## src/rtl/rf_pkg.sv

```systemverilog
// Shared types and constants for the transceiver SPI scheduler: engine modes,
// FSM states, the power-up register-write table and the INTSTAT address.
package rf_pkg;

    typedef enum logic [1:0] {
        SHORT_RD = 2'b00,
        SHORT_WR = 2'b01,
        LONG_RD  = 2'b10,
        LONG_WR  = 2'b11
    } rf_mode_e;

    typedef enum logic [2:0] {
        S_RST_WAIT,
        S_INIT_ISSUE,
        S_INIT_WAIT,
        S_IDLE,
        S_ISSUE,
        S_WAIT
    } rf_state_e;

    typedef struct packed {
        logic       is_long;
        logic [9:0] addr;
        logic [7:0] data;
    } init_entry_t;

    localparam int INIT_LEN   = 3;
    localparam int INIT_IDX_W = $clog2(INIT_LEN + 1);

    localparam init_entry_t [0:INIT_LEN-1] INIT_TABLE = '{
        '{1'b0, 10'h02A, 8'h07},
        '{1'b1, 10'h222, 8'h01},
        '{1'b0, 10'h011, 8'hFF}
    };

    localparam logic [9:0] INTSTAT_ADDR = 10'h031;

    function automatic rf_mode_e wr_mode(input logic is_long);
        return is_long ? LONG_WR : SHORT_WR;
    endfunction

endpackage

```

## src/rtl/rf_sdo_deser.sv

```systemverilog
// Serial read-data capture: shifts eng_sdo in MSB first while the engine is busy;
// the low byte at completion is the register value read.
module rf_sdo_deser (
    input  logic       clk,
    input  logic       rst,
    input  logic       i_clr,
    input  logic       i_shift_en,
    input  logic       i_sdo,
    output logic [7:0] o_byte
);

    logic [7:0] r_shift;
    logic [7:0] w_shift_next;

    assign w_shift_next[0] = i_sdo;
    generate
        for (genvar gi = 1; gi < 8; gi++) begin : g_shift
            assign w_shift_next[gi] = r_shift[gi-1];
        end
    endgenerate

    always_ff @(posedge clk or posedge rst) begin
        if (rst) begin
            r_shift <= '0;
        end else if (i_clr) begin
            r_shift <= '0;
        end else if (i_shift_en) begin
            r_shift <= w_shift_next;
        end
    end

    assign o_byte = r_shift;

endmodule

```

## src/rtl/rf_spi_sched.sv

```systemverilog
// Init sequencer plus host/interrupt arbiter in front of the SPI register engine.
// Optional busy timeout with engine abort is built when RF_SPI_SCHED_TIMEOUT_EN is defined.
module rf_spi_sched
    import rf_pkg::*;
#(
    parameter int RST_WAIT       = 16,
    parameter int TIMEOUT_CYCLES = 64
) (
    input  logic       clk,
    input  logic       rst,
    input  logic       i_rf_intr,
    input  logic       i_host_req,
    input  logic       i_host_we,
    input  logic       i_host_long,
    input  logic [9:0] i_host_addr,
    input  logic [7:0] i_host_wdata,
    output logic       o_host_ack,
    output logic [7:0] o_host_rdata,
    output logic       o_irq_valid,
    output logic [7:0] o_irq_status,
    output logic       o_init_done,
    output logic       o_err,
    output logic       o_eng_c_en,
    output logic [1:0] o_eng_mode,
    output logic [9:0] o_eng_addr,
    output logic [7:0] o_eng_data,
    output logic       o_eng_abort,
    input  logic       i_eng_ready,
    input  logic       i_eng_sdo
);

    localparam int CNT_MAX = (RST_WAIT > TIMEOUT_CYCLES) ? RST_WAIT : TIMEOUT_CYCLES;
    localparam int CNT_W   = $clog2(CNT_MAX + 1) + 1;

    rf_state_e              r_state;
    logic [CNT_W-1:0]       r_cnt;
    logic [INIT_IDX_W-1:0]  r_idx;
    logic                   r_seen_busy;
    logic                   r_last_irq;
    logic                   r_cur_host;
    logic                   r_cur_we;
    logic                   r_c_en;
    rf_mode_e               r_mode;
    logic [9:0]             r_addr;
    logic [7:0]             r_data;
    logic                   r_host_ack;
    logic [7:0]             r_host_rdata;
    logic                   r_irq_valid;
    logic [7:0]             r_irq_status;
    logic                   r_init_done;

    logic [INIT_IDX_W-1:0]  w_next_idx;
    init_entry_t            w_next_entry;
    logic                   w_in_wait;
    logic                   w_done;
    logic                   w_timeout;
    logic                   w_irq_win;
    logic [7:0]             w_rd_byte;

    assign w_next_idx   = r_idx + 1'b1;
    assign w_next_entry = INIT_TABLE[w_next_idx];
    assign w_in_wait    = (r_state == S_WAIT) || (r_state == S_INIT_WAIT);
    // Completion needs the engine to have been seen busy at least once since issue.
    assign w_done       = w_in_wait && i_eng_ready && r_seen_busy;
    assign w_irq_win    = i_rf_intr && !(r_last_irq && i_host_req);

    rf_sdo_deser u_deser (
        .clk        (clk),
        .rst        (rst),
        .i_clr      (r_c_en),
        .i_shift_en (!i_eng_ready),
        .i_sdo      (i_eng_sdo),
        .o_byte     (w_rd_byte)
    );

`ifdef RF_SPI_SCHED_TIMEOUT_EN
    logic [CNT_W-1:0] r_tmo;
    logic             r_abort;
    logic             r_err;

    assign w_timeout = w_in_wait && !w_done && (r_tmo == CNT_W'(TIMEOUT_CYCLES - 1));

    always_ff @(posedge clk or posedge rst) begin
        if (rst) begin
            r_tmo   <= '0;
            r_abort <= 1'b0;
            r_err   <= 1'b0;
        end else begin
            r_abort <= w_timeout;
            if (w_timeout) begin
                r_err <= 1'b1;
            end
            r_tmo <= w_in_wait ? r_tmo + 1'b1 : '0;
        end
    end

    assign o_eng_abort = r_abort;
    assign o_err       = r_err;
`else
    assign w_timeout   = 1'b0;
    assign o_eng_abort = 1'b0;
    assign o_err       = 1'b0;
`endif

    always_ff @(posedge clk or posedge rst) begin
        if (rst) begin
            r_state      <= S_RST_WAIT;
            r_cnt        <= '0;
            r_idx        <= '0;
            r_seen_busy  <= 1'b0;
            r_last_irq   <= 1'b0;
            r_cur_host   <= 1'b0;
            r_cur_we     <= 1'b0;
            r_c_en       <= 1'b0;
            r_mode       <= SHORT_RD;
            r_addr       <= '0;
            r_data       <= '0;
            r_host_ack   <= 1'b0;
            r_host_rdata <= '0;
            r_irq_valid  <= 1'b0;
            r_irq_status <= '0;
            r_init_done  <= 1'b0;
        end else begin
            r_c_en      <= 1'b0;
            r_host_ack  <= 1'b0;
            r_irq_valid <= 1'b0;
            if (w_in_wait && !i_eng_ready) begin
                r_seen_busy <= 1'b1;
            end
            case (r_state)
                S_RST_WAIT: begin
                    if (r_cnt == CNT_W'(RST_WAIT)) begin
                        r_state <= S_INIT_ISSUE;
                        r_idx   <= '0;
                        r_c_en  <= 1'b1;
                        r_mode  <= wr_mode(INIT_TABLE[0].is_long);
                        r_addr  <= INIT_TABLE[0].addr;
                        r_data  <= INIT_TABLE[0].data;
                    end else begin
                        r_cnt <= r_cnt + 1'b1;
                    end
                end
                S_INIT_ISSUE: begin
                    r_state     <= S_INIT_WAIT;
                    r_seen_busy <= 1'b0;
                end
                S_INIT_WAIT: begin
                    if (w_done || w_timeout) begin
                        if (r_idx == INIT_IDX_W'(INIT_LEN - 1)) begin
                            r_init_done <= 1'b1;
                            r_state     <= S_IDLE;
                        end else begin
                            r_idx   <= w_next_idx;
                            r_state <= S_INIT_ISSUE;
                            r_c_en  <= 1'b1;
                            r_mode  <= wr_mode(w_next_entry.is_long);
                            r_addr  <= w_next_entry.addr;
                            r_data  <= w_next_entry.data;
                        end
                    end
                end
                S_IDLE: begin
                    if (w_irq_win) begin
                        r_state    <= S_ISSUE;
                        r_c_en     <= 1'b1;
                        r_mode     <= SHORT_RD;
                        r_addr     <= INTSTAT_ADDR;
                        r_data     <= '0;
                        r_cur_host <= 1'b0;
                        r_last_irq <= 1'b1;
                    end else if (i_host_req) begin
                        r_state    <= S_ISSUE;
                        r_c_en     <= 1'b1;
                        r_mode     <= rf_mode_e'({i_host_long, i_host_we});
                        r_addr     <= i_host_addr;
                        r_data     <= i_host_wdata;
                        r_cur_host <= 1'b1;
                        r_cur_we   <= i_host_we;
                        r_last_irq <= 1'b0;
                    end
                end
                S_ISSUE: begin
                    r_state     <= S_WAIT;
                    r_seen_busy <= 1'b0;
                end
                S_WAIT: begin
                    if (w_done) begin
                        r_state <= S_IDLE;
                        if (r_cur_host) begin
                            r_host_ack <= 1'b1;
                            if (!r_cur_we) begin
                                r_host_rdata <= w_rd_byte;
                            end
                        end else begin
                            r_irq_valid  <= 1'b1;
                            r_irq_status <= w_rd_byte;
                        end
                    end else if (w_timeout) begin
                        r_state <= S_IDLE;
                    end
                end
                default: r_state <= S_RST_WAIT;
            endcase
        end
    end

    assign o_eng_c_en   = r_c_en;
    assign o_eng_mode   = r_mode;
    assign o_eng_addr   = r_addr;
    assign o_eng_data   = r_data;
    assign o_host_ack   = r_host_ack;
    assign o_host_rdata = r_host_rdata;
    assign o_irq_valid  = r_irq_valid;
    assign o_irq_status = r_irq_status;
    assign o_init_done  = r_init_done;

endmodule
```

## config.mk

```make
export PLATFORM = asap7
export DESIGN_NAME = rf_spi_sched
export DESIGN_NICKNAME = d
export VERILOG_FILES = /design/src/rtl/rf_pkg.sv /design/src/rtl/rf_sdo_deser.sv /design/src/rtl/rf_spi_sched.sv
export SDC_FILE = /design/constraint.sdc
export NUM_CORES = 1
export LEC_CHECK = 0
export ABC_AREA = 1
export BUFFER_PORTS_ARGS = -buffer_cell BUFx2_ASAP7_75t_R
export CAP_MARGIN = 10
export CORE_ASPECT_RATIO = 0.8
export CORE_UTILIZATION = 48
export CORNER = TC
export DETAILED_ROUTE_END_ITERATION = 10
export PLACE_DENSITY = 0.82
export SYNTH_ARGS = -nofsm -noshare
export SYNTH_HDL_FRONTEND = slang
export SYNTH_HIERARCHICAL = 1
export SYNTH_MINIMUM_KEEP_SIZE = 0
export SYNTH_SLANG_ARGS = --single-unit
```

## constraint.sdc

```tcl
# times in ps, capacitances in fF
create_clock -name clk -period 250 [get_ports clk]
set_clock_uncertainty 5 [all_clocks]
set_input_delay 37.5 -clock clk [delete_from_list [all_inputs] [get_ports clk]]
set_output_delay 37.5 -clock clk [all_outputs]
set_load 2 [all_outputs]
```

==> results of run 1 <==
==> power breakdown <==
| group | internal, uW | switching, uW |
|---|---|---|
| Combinational | 456 | 573 |
| Clock | 80.6 | 126 |
| Sequential | 419 | 56.6 |
==> cell families after synthesis <==
group,after synthesis,share of synthesized area
and+or+nand+nor,156,0.303
xor gates and xnor gates,6,0.0156
DFF,65,0.400
AOI/OAI and AO/OA,91,0.168
other,3,0.00213
buffers and inverters,111,0.111
==> worst min-delay path, delay by kind of cell <==
family	cells	cell delay, ps
simple gates	1	8
buf+inv	2	23
compound gates	2	20
==> per-stage QoR <==
stage | hold slack (ps) | total power (uW) | utilization | instances
floorplan | 28.1 | 1190 | - | 496
finish | 2.44 | 1710 | 0.644 | 709
CTS | 0.275 | 1670 | 0.628 | 697
detailed placement | 51.4 | 1410 | 0.587 | 663
global placement | 50.3 | 1390 | 0.587 | 663
global route | 0.281 | 1780 | 0.644 | 709
==> flip-flops by register name (all words and copies together), names as in the netlist <==
signal,flops
o_eng_addr,10
o_eng_c_en,1
o_eng_data,8
o_eng_mode,2
o_host_ack,1
o_host_rdata,8
o_init_done,1
o_irq_status,8
o_irq_valid,1
r_cnt,8
r_cur_host,1
r_cur_we,1
r_idx,2
r_last_irq,1
r_seen_busy,1
r_state,3
u_deser/o_byte,8
==> cells in the final DEF (no fill, tap or decap), types with 9 or more instances in the layout <==
cell,instances
NOR2x1,33
NAND2x1,46
DFFASRHQNx1,65
OA21x2,10
BUFx2,78
NOR2x2,26
NAND2x2,12
AOI21x1,34
BUFx6f,15
TIEHIx1,65
BUFx4,9
OAI21x1,38
NOR3x2,19
INVx1,78
BUFx3,43
==> final cells by class <==
type | instances | area share
Sequential cell | 65 | 0.303
Multi-Input combinational cell | 253 | 0.393
Clock inverter | 6 | 0.00646
Inverter | 92 | 0.0542
Clock buffer | 10 | 0.0122
Timing Repair Buffer | 142 | 0.169
Tie cell | 67 | 0.0361
Tap cell | 74 | 0.0266
==> layer usage <==
layer	vias up	part of all wire	wire length [um]	global-route usage
M7	-	0	0	0
M6	0	0	0	0
M5	0	0.050	62	0.0383
M4	58	0.11	133	0.0269
M3	267	0.50	617	0.165
M2	2361	0.35	430	0.197
M1	1627	-	-	-
==> worst max path at each step <==
stage	startpoint	to	slack, ps	depth (start not counted)
6_report	r_state[2]	o_eng_addr[2]	-17	7
5_1_grt	r_state[2]	o_eng_addr[2]	-24	8
4_1_cts	r_state[2]	o_eng_data[5]	-9	8
3_5_place_dp	r_state[2]	o_eng_data[5]	-9	8
3_3_place_gp	r_state[0]	o_eng_mode[1]	-11	7
2_1_floorplan	r_state[2]	r_idx[1]	-30	8
==> timing repair <==
action,4_1_cts,5_1_grt
setup buffers,8,5
setup endpoints to repair,38,46
resized for setup,22,13
pin swaps,4,4
hold buffers,7,5
gates cloned,3,2
hold endpoints to repair,27,5
==> metrics.md, run 1 <==
| Metric | Value |
|---|---|
| WHS Path Cells | `5` |
| CP delay by family, top | `flip-flops` |
| Netlist cell types | `30` |
| Vias per inst | `6.08` |
| Die area | `178 um2` |
| Number of synthesized register bits | `65` |
| Final std cell area, no fill | `81.2 um2` |
| Top FF cell, synth | `DFFASRHQNx1` |
| FILL cells | `576` |
| CP max stage delay | `79 ps` |
| Max Cap Viol | `0` |
| H-tree Lvls | `3` |
| Reg2reg end | `o_eng_addr[2]` |
| Max Freq | `3740 MHz` |
| Global router's overall resource usage | `0.0865` |
| Antenna-violating nets left | `0` |
| Post-synthesis cell count | `432` |
| Synth cell count leaders | `INVx1, DFFASRHQNx1, NAND2x1, OAI21x1, NOR2x1` |
| Core Box Area | `126 um2` |
| Synth area leader | `DFFASRHQNx1` |
| Hold Path Sink | `o_eng_data[3]` |
| Final WL | `1240 um` |
| Footprint of the multi-input gates | `31.9 um2` |
| Row Count | `37` |
| Critical Path, Cell by Cell | `NAND2x2, NOR2x2, BUFx3, AOI21x1, BUFx3, AOI21x1, NOR2x2` |
| Placed instance area | `74.1 um2` |
| Slew Limit Fails | `0` |
| Worst hold path type | `in2reg` |
| Post-route setup slack | `-17.4 ps` |
| Post-synthesis sequential area ratio | `0.400` |
| Async set or reset register ratio after synthesis | `1.00` |
| Port Buffers | `65` |
| Root buffer cell | `BUFx4` |
| Arr. time, crit path | `311 ps` |
| Setup violations, final | `39` |
| FF/Latch Area | `24.6 um2` |
| Worst-path fanout max | `7` |
| Vias | `4,313` |
| Most numerous cell in the Yosys netlist | `INVx1` |
| Worst path slowest cell | `DFFASRHQNx1` |
| Ant. Diodes | `0` |
| Buf/Inv on CP | `2` |
| 1st-pass router iterations | `2` |
| Worst R2R Path Depth | `7` |
| Initial DRC Count | `86` |
| Crit end category | `register` |
| DP Worst Slack | `-8.92 ps` |
| WL per Instance | `1.75 um` |
| Slew @ Worst Pin | `97.9 ps` |
| Largest cells by area after synthesis | `DFFASRHQNx1, NAND2x1, OAI21x1` |
| CTS tree | `done` |
| Outcome | `complete, but fails checks` |
| RSZ-0062 raised after global routing | `true` |
| Max-slew headroom | `0.694` |
| Fraction of layout cells with a size suffix above 1 | `0.392` |
| Mean post-synth cell area | `0.143 um2` |
| DIE HEIGHT | `12.1 um` |
| Sinks on Clock Net | `65` |
| Worst EP required | `293 ps` |
| Max clock buf depth | `2` |
| HPWL after detailed placement | `883 um` |
| Worst R2R Start | `r_state[2]` |
| Num CTS Buffers | `9` |
| Largest net degree at the start of global routing | `44` |
| Final Hold Vio Count | `0` |
| CP Class | `reg2reg` |
| Clock latency on the worst-skew pair | `65 ps` |
| First-pass GRT wire length | `1980 um` |
| I/O pin cnt | `68` |
| Synth warn | `33` |
| Syn-to-layout area delta | `31.8%` |
| Nets | `656` |
| P_leak | `0.0691 uW` |
| Initial Utilization | `0.488` |
| Tcrit/Tclk final | `1.07` |
| DRC | `0` |
| Startpoint Class | `register` |
| Worst Hold Launch | `i_host_wdata[3]` |
| Area share of the largest cell type after synthesis | `0.400` |
| Final setup TNS | `-366 ps` |
| GPL Wtd Cong | `0.623` |
| Final min period | `267 ps` |
| Die width | `14.7 um` |
| Clock slew at reported path FFs | `24 ps` |
| Mapped cell area | `61.6 um2` |
| Pwr Density | `21,100 nW/um2` |
| Vias in the first global route | `4,142` |
| Grt ovf | `0` |
| Internal reg-to-reg setup slack | `-17 ps` |
| Peak supply drop | `6040 uV` |
| Failing checks | `setup timing` |
Note: power is estimated with default switching activity, not from simulation.
==> run 2, diff against run 1 <==
--- a/config.mk
+++ b/config.mk
@@ -8,11 +8,13 @@
 export ABC_AREA = 1
 export BUFFER_PORTS_ARGS = -buffer_cell BUFx2_ASAP7_75t_R
 export CAP_MARGIN = 10
+export CELL_PAD_IN_SITES_DETAIL_PLACEMENT = 0
+export CELL_PAD_IN_SITES_GLOBAL_PLACEMENT = 1
 export CORE_ASPECT_RATIO = 0.8
-export CORE_UTILIZATION = 48
+export CORE_UTILIZATION = 42
 export CORNER = TC
 export DETAILED_ROUTE_END_ITERATION = 10
-export PLACE_DENSITY = 0.82
+export PLACE_DENSITY = 0.87
 export SYNTH_ARGS = -nofsm -noshare
 export SYNTH_HDL_FRONTEND = slang
 export SYNTH_HIERARCHICAL = 1
==> constraint.sdc (replaced) <==
# times in ps, capacitances in fF
create_clock -name clk -period 250 [get_ports clk]
set_clock_uncertainty 5 [all_clocks]
set_input_delay 37.5 -clock clk [delete_from_list [all_inputs] [get_ports clk]]
set_output_delay 37.5 -clock clk [all_outputs]
set_load 0.5 [all_outputs]
==> run 2 against run 1 <==
  * The run still ends with setup timing unresolved
  * Worst hold slack better by 0.42 ps
  * Critical path depth is 1 higher
  * Non-clock buffer count is 4 higher
  * Wire length is 5.4% lower
  * Register-to-register slack better by 7 ps
  * Largest power group unchanged
  * Highest routed layer unchanged
  * Die area is 12% higher
  * Critical endpoint is now o_eng_mode[1]
==> metrics.md, run 2 (same netlist as run 1, synthesis figures left out) <==
| Metric | Value |
|---|---|
| Outcome | `complete, but fails checks` |
| Failing checks | `setup timing` |
| Worst-path fanout max | `8 (+1)` |
| Row Count | `39 (+5.4%)` |
| Setup violations, final | `28 (-28%)` |
| Largest net degree at the start of global routing | `27 (-39%)` |
| Crit end category | `register` |
| Syn-to-layout area delta | `30.5%` |
| Initial DRC Count | `64 (-26%)` |
| Arr. time, crit path | `302 ps (-9 ps)` |
| CTS tree | `done` |
| Max-slew headroom | `0.613 (-0.0807)` |
| Final Power | `1640 uW (-4.0%)` |
| Die area | `200 um2 (+12%)` |
| HPWL after detailed placement | `913 um (+3.4%)` |
| Num CTS Buffers | `9 (unchanged)` |
| Vias in the first global route | `4,080 (-1.5%)` |
| Util after Layout | `0.566 (-0.0778)` |
| CP Class | `reg2reg` |
| Final setup TNS | `-160 ps (+206 ps)` |
| GPL Wtd Cong | `0.549 (-12%)` |
| Final Hold Vio Count | `0 (unchanged)` |
| Max clock buf depth | `2 (unchanged)` |
| Max reg flops | `10 (unchanged)` |
| Ant. Diodes | `0 (unchanged)` |
| Vias | `4,171 (-3.3%)` |
| Core Box Area | `142 um2 (+13%)` |
| Slew @ Worst Pin | `124 ps (+25.8 ps)` |
| P_leak | `0.0678 uW (-1.9%)` |
| Post-route setup slack | `-10.3 ps (+7.01 ps)` |
| Worst EP required | `291 ps (-2 ps)` |
| 1st-pass router iterations | `3 (+1)` |
| Root buffer cell | `BUFx4` |
| Startpoint Class | `register` |
| Max Cap Viol | `0 (unchanged)` |
| Commonest non-fill, non-tap cell in the layout | `INVx1` |
| Slew Limit Fails | `0 (unchanged)` |
| Pwr Density | `20,400 nW/um2 (-3.1%)` |
| FILL cells | `727 (+26%)` |
| DIE HEIGHT | `12.8 um (+5.8%)` |
| Die width | `15.5 um (+6.0%)` |
| Clock slew at reported path FFs | `24 ps (about the same)` |
| Vias per inst | `5.82 (-4.4%)` |
| Global router's overall resource usage | `0.0736 (-0.0128)` |
| WL per Instance | `1.64 um (-6.4%)` |
| Worst hold path type | `in2reg` |
| I/O pin cnt | `68 (unchanged)` |
| H-tree Lvls | `3 (unchanged)` |
| Fraction of layout cells with a size suffix above 1 | `0.394 (+0.00224)` |
| Initial Utilization | `0.434 (-0.0547)` |
| Sinks on Clock Net | `65 (unchanged)` |
| Antenna-violating nets left | `0 (unchanged)` |
| Max Freq | `3840 MHz (+2.7%)` |
| Peak supply drop | `6510 uV (+7.8%)` |
| Port Buffers | `65 (unchanged)` |
| Tcrit/Tclk final | `1.04 (-0.0280)` |
| First-pass GRT wire length | `1900 um (-3.8%)` |
| Clock latency on the worst-skew pair | `63 ps (about the same)` |
| Final WL | `1180 um (-5.4%)` |
| DRC | `0 (unchanged)` |
| RSZ-0062 raised after global routing | `true` |
| Nets | `660 (+0.61%)` |
| Final min period | `260 ps (-7.01 ps)` |
| Most frequent cells in the layout | `INVx1, BUFx2, DFFASRHQNx1, TIEHIx1, BUFx3` |
| Grt ovf | `0 (unchanged)` |
[run 2: cell types whose count changed in the layout (fill, tap and decap cells not counted), sizes merged]
cell	change
BUF	+4
[run 2: metal layers]
layer / global-route usage / routed length [um]
M7: 0 / 0
M6: 0 / 0
M5: 0.0278 / 57
M4: 0.0214 / 92
M3: 0.142 / 571
M2: 0.171 / 456
[run 2: through the flow]
step | hold slack [ps] | cells | instance area (um2) | worst slack (ps)
detailed placement | 53.0 | 673 | 74.6 | -14.5
global placement | 52.1 | 673 | 74.6 | -12.3
floorplan | 28.1 | 496 | 64.7 | -30.4
CTS | 2.02 | 701 | 77.4 | -7.80
finish | 2.87 | 717 | 80.4 | -10.3
global route | 1.02 | 717 | 80.4 | -20.0
[run 2: final timing paths]
path	from	endpoint	slack (ps)	cells past startpoint
worst min-delay path	i_host_req	r_state[1]	3	4
worst max register to register	r_state[2]	o_eng_mode[1]	-10	8
max in group asynchronous	rst	o_init_done	150	4
min in group asynchronous	rst	o_host_rdata[7]	10	3
worst min register to register	r_last_irq	r_last_irq	58	1
worst max-delay path	r_state[2]	o_eng_mode[1]	-10	8
[run 2: layout make-up]
cell class	count	area (um2)	share of cell area
tap	78	2.27	0.0283
timing repair buffer	146	13.4	0.167
clock buffer	10	0.991	0.0123
sequential	65	24.6	0.306
clock inverter	6	0.525	0.00653
multi-input combinational	253	31.2	0.388
tie	67	2.93	0.0364
inverter	92	4.42	0.0549
[run 2: critical path, cell delays in order, from the launching register on]
cell         delay (ps)
DFFASRHQNx1          65
BUFx3                26
NAND2x2              15
NOR2x2               18
INVx3                11
OAI21x1              27
BUFx6f               36
NOR3x1               21
NOR2x1               13
[run 2: power by group]
| part | total, uW | internal, uW | switching, uW | leakage [uW] |
|---|---|---|---|---|
| registers | 473 | 419 | 54.3 | 0.0107 |
| clock network | 205 | 80.6 | 124 | 0.00176 |
| logic | 963 | 441 | 522 | 0.0553 |
| total | 1640 | 940 | 701 | 0.0678 |
[run 2: timing repair]
action / in CTS / in global routing
pin swaps: 4 / 18
hold buffers: 8 / 0
endpoints found under the hold margin: 38 / 0
gates cloned: 0 / 3
gates resized for setup: 6 / 35
setup endpoints to repair: 42 / 43
setup buffers: 4 / 13
==> run 3, diff against run 2 <==
--- a/config.mk
+++ b/config.mk
@@ -5,13 +5,13 @@
 export SDC_FILE = /design/constraint.sdc
 export NUM_CORES = 1
 export LEC_CHECK = 0
-export ABC_AREA = 1
+export ABC_AREA = 0
 export BUFFER_PORTS_ARGS = -buffer_cell BUFx2_ASAP7_75t_R
 export CAP_MARGIN = 10
 export CELL_PAD_IN_SITES_DETAIL_PLACEMENT = 0
 export CELL_PAD_IN_SITES_GLOBAL_PLACEMENT = 1
 export CORE_ASPECT_RATIO = 0.8
-export CORE_UTILIZATION = 42
+export CORE_UTILIZATION = 41
 export CORNER = TC
 export DETAILED_ROUTE_END_ITERATION = 10
 export PLACE_DENSITY = 0.87
==> run 3 against run 2 <==
  * The flow still finishes with violations (setup timing)
  * Worst hold slack better by 2.3 ps
  * Clock power grew 10%
  * Non-clock buffer count fell by 20
  * Fmax is 6.8% lower
  * Clock-buffer cell count rose by 1
  * Cell area fell by 21%
  * Wire length decreased by 19%
  * Total power decreased by 11%
  * Synthesized cell count down 25%
  * Critical endpoint is now o_eng_data[1]
==> metrics.md, run 3 <==
| Metric | Value |
|---|---|
| Vias | `3,559 (-15%)` |
| Routed wl M3 | `458 um (-20%)` |
| Final min period | `279 ps (+18.9 ps)` |
| Initial Utilization | `0.418 (-0.0161)` |
| Synth area leader | `DFFASRHQNx1` |
| Post-synthesis cell count | `325 (-25%)` |
| RSZ-0062 raised after global routing | `true` |
| Placed instance area | `59.0 um2 (-21%)` |
| Top FF cell, synth | `DFFASRHQNx1` |
| Failing checks | `setup timing` |
| Max Freq | `3580 MHz (-6.8%)` |
| Startpoint Class | `register` |
| Port Buffers | `65 (unchanged)` |
| Synth warn | `33 (unchanged)` |
| 1st-pass router iterations | `4 (+1)` |
| Global router's overall resource usage | `0.0749 (+0.00131)` |
| Worst EP required | `291 ps (about the same)` |
| Max-slew headroom | `0.714 (+0.100)` |
| Die width | `14.0 um (-10%)` |
| Vias per inst | `6.07 (+4.4%)` |
| Setup violations, final | `39 (+39%)` |
| Largest net degree at the start of global routing | `58 (+110%)` |
| WL per Instance | `1.62 um (-0.95%)` |
| Outcome | `complete, but fails checks` |
| Clock slew at reported path FFs | `22 ps (-2 ps)` |
| Mapped cell area | `47.1 um2 (-24%)` |
| M4 WL | `90 um (-2.2%)` |
| Largest cells by area after synthesis | `DFFASRHQNx1, OA21x2, INVx1` |
| HPWL after detailed placement | `703 um (-23%)` |
| Clock latency on the worst-skew pair | `63 ps (about the same)` |
| Tcrit/Tclk final | `1.12 (+0.0758)` |
| Antenna-violating nets left | `0 (unchanged)` |
| Most numerous cell in the Yosys netlist | `DFFASRHQNx1` |
| Max Cap Viol | `0 (unchanged)` |
| Worst Hold Launch | `i_host_addr[9]` |
| Synth cell count leaders | `DFFASRHQNx1, INVx1, OA21x2, NAND2x1, AO21x1` |
| CP delay by family, top | `simple AND/OR/NAND/NOR gates` |
| Nets | `537 (-19%)` |
| DIE HEIGHT | `11.6 um (-9.7%)` |
| Fraction of layout cells with a size suffix above 1 | `0.459 (+0.0649)` |
| Die area | `162 um2 (-19%)` |
| I/O pin cnt | `68 (unchanged)` |
| First-pass GRT wire length | `1550 um (-19%)` |
| Max reg flops | `10 (unchanged)` |
| Worst R2R Start | `r_state[0]` |
| Netlist cell types | `36 (+20%)` |
| Buf/Inv on CP | `1 (-2)` |
| Crit. Startpoint | `r_state[0]` |
| Final std cell area, no fill | `63.2 um2 (-21%)` |
| Pwr Density | `23,100 nW/um2 (+13%)` |
| Grt ovf | `0 (unchanged)` |
| Final Power | `1460 uW (-11%)` |
| Worst path slowest cell | `DFFASRHQNx1` |
| Post-route setup slack | `-29.3 ps (-18.9 ps)` |
| Initial DRC Count | `57 (-11%)` |
| Vias in the first global route | `3,336 (-18%)` |
| Post-synthesis sequential area ratio | `0.523 (+0.124)` |
| Ant. Diodes | `0 (unchanged)` |
| H-tree Lvls | `3 (unchanged)` |
| Root buffer cell | `BUFx4` |
| P_leak | `0.0503 uW (-26%)` |
| Commonest non-fill, non-tap cell in the layout | `BUFx2` |
| Async set or reset register ratio after synthesis | `1.00 (unchanged)` |
| Worst hold path type | `in2reg` |
| Crit end category | `register` |
| CTS tree | `done` |
| Wl on M2 | `358 um (-21%)` |
| Slew Limit Fails | `0 (unchanged)` |
| Worst-path fanout max | `13 (+5)` |
| Num CTS Buffers | `9 (unchanged)` |
| Area share of the largest cell type after synthesis | `0.523 (+0.124)` |
| Arr. time, crit path | `320 ps (+19 ps)` |
| Syn-to-layout area delta | `34.2%` |
| Final Hold Vio Count | `0 (unchanged)` |
| CP max stage delay | `72 ps (+7 ps)` |
| Max clock buf depth | `2 (unchanged)` |
| CP Class | `reg2reg` |
| Final WL | `952 um (-19%)` |
| Critical Path, Cell by Cell | `AND3x1, AND5x1, AOI211x1, BUFx6f, NAND2x1, OA21x2` |
| Number of synthesized register bits | `65 (unchanged)` |
| Row Count | `35 (-10%)` |
| Sinks on Clock Net | `65 (unchanged)` |
| Peak supply drop | `5840 uV (-10%)` |
| DRC | `0 (unchanged)` |
| Core Box Area | `113 um2 (-21%)` |
| Most frequent cells in the layout | `BUFx2, DFFASRHQNx1, TIEHIx1, INVx1, BUFx3` |
| GPL Wtd Cong | `0.541 (-1.5%)` |
| Slew @ Worst Pin | `91.7 ps (-32.1 ps)` |
| Mean post-synth cell area | `0.145 um2 (+1.5%)` |
| Final setup TNS | `-775 ps (-615 ps)` |
==> run 3: cell count changes in the layout (fill, tap and decap cells not counted), sizes merged, moves of 6 or more <==
| cell | previous run | this run |
|---|---|---|
| AO21 | 7 | 27 |
| OR3 | 2 | 8 |
| OR2 | 0 | 11 |
| NOR3 | 22 | 0 |
| BUF | 156 | 137 |
| NAND2 | 58 | 28 |
| INV | 98 | 71 |
| OA21 | 10 | 35 |
| OAI21 | 38 | 3 |
| AOI21 | 34 | 4 |
| OA211 | 0 | 10 |
| NOR2 | 59 | 5 |
| AND2 | 2 | 12 |
==> run 3: what timing repair did <==
action | CTS | global route
hold endpoints to repair | 21 | 0
gates resized for setup | 4 | 14
endpoints found under the setup margin | 40 | 43
cloned | 1 | 2
setup buffers | 6 | 7
pin swaps | 3 | 16
hold buffers | 8 | 0
==> run 3: tightest hold or removal path, stage by stage <==
cell    delay [ps]
BUFx2           15
AO32x1          18
AO21x1          19
==> run 3: worst paths after layout <==
path,endpoint,slack (ps),cells after the start
setup / recovery,o_eng_data[1],-29,6
hold / removal,o_eng_addr[9],5,3
setup reg to reg,o_eng_data[1],-29,6
hold reg to reg,o_eng_addr[1],52,1
max in group asynchronous,o_eng_data[7],191,4
min in group asynchronous,u_deser/o_byte[6],14,4
==> run 3: final cells by class <==
type / instances / area [um2]
Fill cell: 608 / 49.6
Sequential cell: 65 / 24.6
Multi-Input combinational cell: 176 / 18.3
Timing Repair Buffer: 126 / 10.5
Inverter: 65 / 2.96
Tie cell: 67 / 2.93
Tap cell: 70 / 2.04
Clock buffer: 11 / 1.30
Clock inverter: 5 / 0.452
Timing Repair inverter: 1 / 0.0583
==> run 3: cell families after synthesis <==
group / after synthesis / synth area share
compound gates: 88 / 0.196
xor+xnor: 7 / 0.0238
buf+inv: 81 / 0.0969
flops: 65 / 0.523
other cells: 3 / 0.00279
simple gates: 81 / 0.157
==> run 3: power by group <==
group	switching [uW]	internal (uW)
Combinational	330	400
Sequential	60.3	441
Clock	122	105
==> run 3: layer usage <==
metal,GRT usage,share of wire,vias to the layer above
M7,0,0,-
M6,0,0,0
M4,0.0295,0.095,58
M2,0.169,0.38,1940
M3,0.141,0.48,214
M1,-,-,1347
M5,0.0296,0.047,0
==> run 3: metrics by stage <==
stage	cells	utilization	worst slack [ps]	hold WS [ps]
2_1_floorplan	389	-	-45.2	28.1
3_5_place_dp	547	0.523	-35.6	52.6
5_1_grt	586	0.560	-35.2	0.903
6_report	586	0.560	-29.3	5.17
4_1_cts	578	0.550	-27.4	2.97
3_3_place_gp	547	0.523	-31.2	51.4
